$ cat src/rtl/seq_shifter_if.sv
`default_nettype none
// ============================================================================
// Module      : seq_shifter_if
// Description : Controller-side bus of the sequential shift/rotate unit.
// Revision    : 1.0 - initial release
// ============================================================================
interface seq_shifter_if #(
    parameter int WIDTH = 16,
    parameter int CNT_W = 5
);
    logic             ld;
    logic             ldc;
    logic [WIDTH-1:0] d;
    logic             cin;
    logic             start;
    logic [2:0]       op;
    logic [CNT_W-1:0] amt;
    logic [WIDTH-1:0] q;
    logic             cn;
    logic             busy;
    logic             done;
    logic [3:0]       flag;

    modport master (
        output ld, ldc, d, cin, start, op, amt,
        input  q, cn, busy, done, flag
    );

    modport slave (
        input  ld, ldc, d, cin, start, op, amt,
        output q, cn, busy, done, flag
    );
endinterface
`default_nettype wire

$ cat src/rtl/seq_shifter.sv
`default_nettype none
// ============================================================================
// Module      : seq_shifter
// Description : Multi-cycle shift/rotate unit with carry and status flags.
//               Define SEQ_SHIFTER_BARREL_EN for a single-cycle barrel datapath.
// Revision    : 1.0 - initial release
// ============================================================================
module seq_shifter #(
    parameter int WIDTH = 16,
    parameter int CNT_W = 5
) (
    input  wire logic    clk,
    input  wire logic    rst,
    seq_shifter_if.slave bus
);
    localparam logic [1:0] c_IDLE  = 2'd0;
    localparam logic [1:0] c_SHIFT = 2'd1;
    localparam logic [1:0] c_DONE  = 2'd2;

    localparam logic [2:0] c_ROL = 3'b000;
    localparam logic [2:0] c_RCL = 3'b001;
    localparam logic [2:0] c_ROR = 3'b010;
    localparam logic [2:0] c_RCR = 3'b011;
    localparam logic [2:0] c_SHL = 3'b100;
    localparam logic [2:0] c_SHR = 3'b101;
    localparam logic [2:0] c_SAR = 3'b110;
    localparam logic [2:0] c_NOP = 3'b111;

    localparam logic [CNT_W-1:0] c_CNT_ONE = {{(CNT_W-1){1'b0}}, 1'b1};

    logic [1:0]       r_state;
    logic [1:0]       w_next_state;
    logic [WIDTH-1:0] r_q;
    logic             r_cn;
    logic [2:0]       r_op;
    logic [CNT_W-1:0] r_cnt;
    logic [WIDTH-1:0] w_next_q;
    logic             w_next_cn;
    logic             w_accept;

    // Any load in IDLE swallows a coincident start.
    assign w_accept = bus.start && !bus.ld && !bus.ldc;

`ifdef SEQ_SHIFTER_BARREL_EN
    int                 w_rot_k;
    int                 w_rc_k;
    logic [WIDTH:0]     w_cq;
    logic [WIDTH:0]     w_tmp;
    logic signed [WIDTH:0] w_sar;

    // Full amt-position result; rotates reduce modulo their period.
    always_comb begin
        w_rot_k   = int'(r_cnt) % WIDTH;
        w_rc_k    = int'(r_cnt) % (WIDTH + 1);
        w_cq      = {r_cn, r_q};
        w_tmp     = '0;
        w_sar     = '0;
        w_next_q  = r_q;
        w_next_cn = r_cn;
        case (r_op)
            c_ROL: begin
                w_next_q  = (r_q << w_rot_k) | (r_q >> (WIDTH - w_rot_k));
                w_next_cn = w_next_q[0];
            end
            c_ROR: begin
                w_next_q  = (r_q >> w_rot_k) | (r_q << (WIDTH - w_rot_k));
                w_next_cn = w_next_q[WIDTH-1];
            end
            c_RCL: begin
                w_tmp = (w_cq << w_rc_k) | (w_cq >> (WIDTH + 1 - w_rc_k));
                {w_next_cn, w_next_q} = w_tmp;
            end
            c_RCR: begin
                w_tmp = (w_cq >> w_rc_k) | (w_cq << (WIDTH + 1 - w_rc_k));
                {w_next_cn, w_next_q} = w_tmp;
            end
            c_SHL: begin
                w_tmp = {1'b0, r_q} << r_cnt;
                {w_next_cn, w_next_q} = w_tmp;
            end
            c_SHR: begin
                w_tmp = {r_q, 1'b0} >> r_cnt;
                {w_next_q, w_next_cn} = w_tmp;
            end
            c_SAR: begin
                w_sar = $signed({r_q, 1'b0}) >>> r_cnt;
                {w_next_q, w_next_cn} = w_sar;
            end
            default: ;
        endcase
    end
`else
    always_comb begin
        w_next_q  = r_q;
        w_next_cn = r_cn;
        case (r_op)
            c_ROL: begin
                w_next_q  = {r_q[WIDTH-2:0], r_q[WIDTH-1]};
                w_next_cn = r_q[WIDTH-1];
            end
            c_RCL: {w_next_cn, w_next_q} = {r_q, r_cn};
            c_ROR: begin
                w_next_q  = {r_q[0], r_q[WIDTH-1:1]};
                w_next_cn = r_q[0];
            end
            c_RCR: {w_next_q, w_next_cn} = {r_cn, r_q};
            c_SHL: {w_next_cn, w_next_q} = {r_q, 1'b0};
            c_SHR: {w_next_q, w_next_cn} = {1'b0, r_q};
            c_SAR: {w_next_q, w_next_cn} = {r_q[WIDTH-1], r_q};
            default: ;
        endcase
    end
`endif

    always_ff @(posedge clk or posedge rst) begin
        if (rst) begin
            r_state <= c_IDLE;
        end else begin
            r_state <= w_next_state;
        end
    end

    always_comb begin
        w_next_state = r_state;
        case (r_state)
            c_IDLE: begin
                if (w_accept) begin
                    if (bus.op == c_NOP || bus.amt == '0) begin
                        w_next_state = c_DONE;
                    end else begin
                        w_next_state = c_SHIFT;
                    end
                end
            end
`ifdef SEQ_SHIFTER_BARREL_EN
            c_SHIFT: w_next_state = c_DONE;
`else
            c_SHIFT: begin
                if (r_cnt == c_CNT_ONE) begin
                    w_next_state = c_DONE;
                end
            end
`endif
            c_DONE:  w_next_state = c_IDLE;
            default: w_next_state = c_IDLE;
        endcase
    end

    always_comb begin
        bus.busy = (r_state == c_SHIFT);
        bus.done = (r_state == c_DONE);
    end

    always_ff @(posedge clk or posedge rst) begin
        if (rst) begin
            r_q   <= '0;
            r_cn  <= 1'b0;
            r_op  <= c_ROL;
            r_cnt <= '0;
        end else begin
            case (r_state)
                c_IDLE: begin
                    if (bus.ld) begin
                        r_q <= bus.d;
                    end
                    if (bus.ldc) begin
                        r_cn <= bus.cin;
                    end
                    if (w_accept) begin
                        r_op  <= bus.op;
                        r_cnt <= bus.amt;
                    end
                end
                c_SHIFT: begin
                    r_q   <= w_next_q;
                    r_cn  <= w_next_cn;
                    r_cnt <= r_cnt - c_CNT_ONE;
                end
                default: ;
            endcase
        end
    end

    assign bus.q    = r_q;
    assign bus.cn   = r_cn;
    assign bus.flag = {^r_q, r_q[WIDTH-1], (r_q == '0), r_cn};
endmodule
`default_nettype wire

$ cat src/flat_wrapper.sv
// flat-port wrapper written by rule: the top's interface ports become plain ports
module seq_shifter_flat 
#(
    parameter int WIDTH = 16,
    parameter int CNT_W = 5
)
  (clk, rst, bus_ld, bus_ldc, bus_d, bus_cin, bus_start, bus_op, bus_amt, bus_q, bus_cn, bus_busy, bus_done, bus_flag);
  seq_shifter_if #(.WIDTH(WIDTH), .CNT_W(CNT_W)) bus_i ();
  input  wire logic clk;
  input  wire logic rst;
  input wire logic [$bits(bus_i.ld)-1:0] bus_ld;
  input wire logic [$bits(bus_i.ldc)-1:0] bus_ldc;
  input wire logic [$bits(bus_i.d)-1:0] bus_d;
  input wire logic [$bits(bus_i.cin)-1:0] bus_cin;
  input wire logic [$bits(bus_i.start)-1:0] bus_start;
  input wire logic [$bits(bus_i.op)-1:0] bus_op;
  input wire logic [$bits(bus_i.amt)-1:0] bus_amt;
  output wire logic [$bits(bus_i.q)-1:0] bus_q;
  output wire logic [$bits(bus_i.cn)-1:0] bus_cn;
  output wire logic [$bits(bus_i.busy)-1:0] bus_busy;
  output wire logic [$bits(bus_i.done)-1:0] bus_done;
  output wire logic [$bits(bus_i.flag)-1:0] bus_flag;
  assign bus_i.ld = bus_ld;
  assign bus_i.ldc = bus_ldc;
  assign bus_i.d = bus_d;
  assign bus_i.cin = bus_cin;
  assign bus_i.start = bus_start;
  assign bus_i.op = bus_op;
  assign bus_i.amt = bus_amt;
  assign bus_q = bus_i.q;
  assign bus_cn = bus_i.cn;
  assign bus_busy = bus_i.busy;
  assign bus_done = bus_i.done;
  assign bus_flag = bus_i.flag;
  seq_shifter #(.WIDTH(WIDTH), .CNT_W(CNT_W)) u_core (.clk(clk), .rst(rst), .bus(bus_i));
endmodule
$ cat config.mk
export PLATFORM = asap7
export DESIGN_NAME = seq_shifter_flat
export DESIGN_NICKNAME = d
export VERILOG_FILES = /design/src/rtl/seq_shifter_if.sv /design/src/rtl/seq_shifter.sv /design/src/flat_wrapper.sv
export SDC_FILE = /design/constraint.sdc
export NUM_CORES = 1
export LEC_CHECK = 0
export BUFFER_PORTS_ARGS = -buffer_cell BUFx2_ASAP7_75t_R
export CORE_MARGIN = 2
export CORE_UTILIZATION = 55
export CORNER = BC
export DETAILED_ROUTE_END_ITERATION = 7
export PLACE_DENSITY = 0.79
export SLEW_MARGIN = 20
export SYNTH_ARGS = -nofsm -noshare
export SYNTH_HDL_FRONTEND = slang
export SYNTH_SLANG_ARGS = --single-unit
export TNS_END_PERCENT = 20
$ cat constraint.sdc
# times in ps, capacitances in fF
create_clock -name clk -period 330 [get_ports clk]
set_input_delay 33 -clock clk [delete_from_list [all_inputs] [get_ports clk]]
set_output_delay 33 -clock clk [all_outputs]
set_load 0.5 [all_outputs]
After elaboration in Yosys (flattened, before gate mapping) --
Index checks and enable logic that the tools add are counted.
Operators by class: $add $sub $neg 1, equal/unequal tests 18, mux-type cells 12, reduce and logical (&&, ||, !) cells 19
Operators by type and width (count):
- 16-bit one-hot mux with 7 select lines | 1
- 16-bit one-hot mux with 2 select lines | 1
- 16-bit zero test | 1
- 16-bit two-way mux | 1
- 16-bit parity | 1
- 3-bit == test, second input constant | 4
- 5-bit one-hot mux with 2 select lines | 1
- 8-bit by 1-bit inequality test with 1-bit output, second input constant | 1
- 7-bit by 1-bit inequality test with 1-bit output, second input constant | 1
- 3-bit by 2-bit == test with 1-bit output, second input constant | 2
- 2-bit two-way mux | 3
- 2-bit inequality test, second input constant | 3
- 2-bit AND reduction | 3
- 3-bit AND reduction | 2
- 5-bit by 1-bit == test with 1-bit output, second input constant | 1
- 5-bit zero test | 1
- 5-bit two-way mux | 1
- 5-bit by 1-bit subtractor with 5-bit output, second input constant | 1
- 2-bit by 1-bit inequality test with 1-bit output, second input constant | 2
- 1-bit one-hot mux with 2 select lines | 2
- 2-bit one-hot mux with 2 select lines | 1
- 4-bit AND reduction | 1
- 4-bit OR reduction | 1
- 3-bit by 1-bit == test with 1-bit output, second input constant | 1
- other kinds (11) | 13
Word-level totals: flip-flop bits (word level) 27, input bits 30, output and inout bits 23, word-level logic and storage cells 56

Depth between registers and ports, before layout --
depth after elaboration 5, depth in mapped cells 7, mapped depth without buffers 5

Worst setup path before layout --
Ideal clock, no wire load.
path kind reg-to-output, from register u_core.r_q[7] (netlist: u_core.bus.q[7]), to output port bus_flag[3], data arrival time 151.7 ps, required time 297.0 ps, setup slack 145.3 ps, stages on the path, launching flop included 5, path buffers 0, cells stage by stage DFFASRHQNx1 > XOR2x2 > XNOR2x2 > XNOR2x2 > XNOR2x2
Between the ends: cells in the longest elaborated chain, start to end 1
RTL lines:
- start, declared | RTL line seq_shifter.sv:33 | logic [WIDTH-1:0] r_q;
- start signal, assigned | RTL line seq_shifter.sv:164 | r_q <= bus.d;
- start signal, assigned | RTL line seq_shifter.sv:175 | r_q <= w_next_q;
- 16-bit parity | RTL line seq_shifter.sv:186 | assign bus.flag = {^r_q, r_q[WIDTH-1], (r_q == '0), r_cn};
- end, declared | RTL line flat_wrapper.sv:22 | output wire logic [$bits(bus_i.flag)-1:0] bus_flag;
No other way between the ends.

Worst setup path after layout --
from register u_core.r_state[0], to output port bus_busy
Between the ends: cells in the longest elaborated chain, start to end 1
RTL lines:
- start, declared | RTL line seq_shifter.sv:31 | logic [1:0] r_state;
- start signal, assigned | RTL line seq_shifter.sv:117 | r_state <= c_IDLE;
- start signal, assigned | RTL line seq_shifter.sv:119 | r_state <= w_next_state;
- 2-bit by 1-bit == test with 1-bit output | RTL line seq_shifter.sv:150 | bus.busy = (r_state == c_SHIFT);
- end, declared | RTL line flat_wrapper.sv:20 | output wire logic [$bits(bus_i.busy)-1:0] bus_busy;
No other way between the ends.

==> results by group <==
Status
  • Outcome: completed

Job
  • Max cap viols: 0

Detailed routing
  • M4 routed WL: around 64 um
  • M3 wire len: 304 um
  • DR vias/cell: slightly below 7
  • DRC violations left: 0
  • M2 WL: ~240 um
  • Initial drt markers: between 100 and 150
  • Routed len/inst: around 1.9 um
  • DRT Wirelength: 640 um
  • First-pass DRT Iterations: 4
  • Total number of vias: roughly 2300
  • Antenna-violating nets left: 0

Logic synthesis
  • Syn_area_per_cell: 0.141 um2
  • Post-synthesis adder-cell area fraction: 0
  • Simple-gate share of the synthesized area: 0.104
  • Synth top area share: 0.330
  • Netlist Area Pre-Place: between 30 and 40 um2
  • Count of different cell masters after synthesis: 37
  • Post-synthesis compound-gate area fraction: 0.365
  • Synth warn: 1
  • Synth top area cells: DFFASRHQNx1 33%, OAI22x1 8.5%, XNOR2x2 7.2%
  • XOR/XNOR Fraction of Synth Area: 0.0776
  • Yosys reg bits: 27
  • Largest family of logic cells by synthesized area: compound AO/OA/AOI/OAI gates
  • Mapped Cells: 220
  • Area leader, netlist: DFFASRHQNx1
  • Sequential share of the synthesized area: 0.330

CTS
  • Max clock buf depth: 2
  • Post-cts sizing count: 0
  • Hold Buf Count CTS: 0
  • CTS tree: done
  • Clock Pin Slew Worst Setup and Hold Paths: about 34 ps
  • CTS Sinks: 27
  • CTS H-Tree Depth: 1
  • Skew-Pair Late Insertion Delay: 38 ps
  • Post-CTS Setup Inserts: 0
  • TritonCTS buffer count: 3
  • Root Buffer: BUFx2

GRT
  • Global-route wire length before repair: just over 1000 um
  • Gr ovfl total: 0
  • Vias in the first global route: 2108
  • Global Route Usage Sum: 0.0559
  • Pin count of the biggest net entering global routing: 36

Timing
  • Clock skew: between 3 and 4 ps
  • Final Hold Viols: 0
  • Fmax: roughly 3.8 GHz
  • Worst-Margin Slew: approximately 170 ps
  • Max Slew Vio Count: 0
  • RSZ-0062 raised after global routing: no
  • Final period utilization: 0.806
  • # setup viols final: 0
  • Fin Setup TNS: 0 ps
  • Fin crit period: about 270 ps
  • Rel. slew slack: 0.473

Power
  • LEAKAGE: 16.9 nW
  • Power Density: between 30000 and 40000 nW/um2
  • Maximum vdd drop: just under 10 mV

Layout
  • N_diodes: 0
  • Final Instance Area: around 36 um2
  • Non-Filler Instances: between 300 and 400
  • Nets@finish: ~320
  • Area grow syn2layout: 15.1%
  • Share of layout cells above drive strength 1: 0.401
  • # fillers: between 300 and 400
  • Multi-input gate area: 16.9 um2
  • FF+latch area: between 10 and 15 um2

Floorplanning
  • Ports: between 50 and 60
  • Die footprint: 132 um2
  • Die H: around 12 um
  • Core Region: between 50 and 60 um2
  • Initial Util: 0.571
  • # rows: 27
  • Horiz. Die Dim: roughly 12 um

Critical path
  • Crit path DAT: roughly 230 ps
  • CP max FO: 35
  • WP data required: approximately 300 ps
  • R2R depth: 5
  • Crit path kind: register to primary output
  • Crit path launch type: register
  • CP endpoint kind: primary output

Place
  • RePlAce Congestion: between 0.5 and 0.6
  • Port bufs: between 50 and 60
  • Placed Cells: around 330
  • Post-Place Cell Area: between 30 and 40 um2
  • Dpl hpwl: about 500 um

Min path
  • Hold Path Stages: 3
  • Worst hold path class: input pin to register
==> registers in the layout, summed over array words and instances (netlist names) <==
signal	cells
u_core.r_cnt	5
u_core.bus.q	16
u_core.r_state	2
u_core.r_op	3
u_core.bus.cn	1
==> kinds of logic (layout without fill, tap and decap cells) <==
group                     count (synthesis)  after routing
xor gates and xnor gates                 15             15
other                                     1             27
and+or+nand+nor                          32             32
buffers and inverters                    53             91
DFF                                      27             27
AOI/OAI and AO/OA                        92             92
==> worst paths after layout <==
path | to | startpoint | slack [ps]
max | bus_busy | u_core.r_state[0] | 64
min | u_core.bus.q[6] | bus_d[6] | 5
max reg2reg | u_core.bus.q[8] | u_core.r_state[0] | 72
min reg2reg | u_core.r_cnt[3] | u_core.r_cnt[3] | 38
max in group asynchronous | u_core.bus.q[12] | rst | 270
min in group asynchronous | u_core.bus.q[3] | rst | 34
==> layout by cell type (no fill, tap or decap), types with 2 or more instances in the layout <==
cell         count
AND4x1           5
AND2x2           3
AO32x1           3
OR3x1            2
TIEHIx1         27
AND3x1           2
AOI211x1         3
OAI21x1         19
AO21x1          16
OA211x2         19
NAND2x1          5
OAI22x1         18
OR2x2            5
XNOR2x2         14
OA21x2           6
INVx1           32
DFFASRHQNx1     27
NAND2x2          2
INVx2            2
OR5x1            2
BUFx2           56
AND5x1           3
==> synthesized netlist by cell type <==
cell,count
INVx1,32
DFFASRHQNx1,27
OA211x2,19
OAI21x1,19
OAI22x1,18
AO21x1,16
XNOR2x2,14
BUFx2,7
BUFx6f,6
OA21x2,6
AND4x1,5
NAND2x1,5
OR2x2,5
BUFx3,4
AND2x2,3
AND5x1,3
AO32x1,3
AOI211x1,3
AND3x1,2
BUFx12f,2
INVx2,2
NAND2x2,2
OR3x1,2
OR5x1,2
AO221x1,1
AOI21x1,1
AOI221x1,1
AOI22x1,1
NAND3x1,1
OA221x2,1
OA22x2,1
OA31x2,1
OA33x2,1
OR3x2,1
OR4x1,1
TIEHIx1,1
XOR2x2,1
==> worst max-delay path: stages (launching register included) <==
cell         delay [ps]
DFFASRHQNx1          66
INVx2                30
NAND2x2              23
INVx2                36
BUFx2                30
==> report_power, final <==
part / internal (mW) / switching [mW]
Combinational: 0.507 / 0.364
Sequential: 0.218 / 0.123
Clock: 0.0164 / 0.0374
==> metrics by stage <==
stage / utilization / power, mW / hold slack, ps / setup slack [ps]
after floorplan: - / 1.14 / 35.2 / 145
after global placement: 0.651 / 1.21 / 37.6 / 93.5
after detailed placement: 0.651 / 1.22 / 37.8 / 90.1
after CTS: 0.657 / 1.27 / 4.66 / 62.1
after global routing: 0.657 / 1.31 / 3.26 / 53.8
final: 0.657 / 1.27 / 5.04 / 64.1
==> cell type report <==
type,count,share of cell area
Tie cell,27,0.0331
Inverter,34,0.0425
Multi-Input combinational cell,139,0.475
Sequential cell,27,0.287
Tap cell,54,0.0441
Timing Repair Buffer,53,0.110
Clock buffer,4,0.00817
==> per-layer routing <==
layer,vias up,track usage,part of all wire
M1,889,-,-
M2,1241,0.124,0.38
M3,143,0.110,0.48
M4,24,0.0205,0.10
M5,0,0.0174,0.041
M6,0,0,0
M7,-,0,0
No activity file was read; power rests on OpenSTA's default activity.
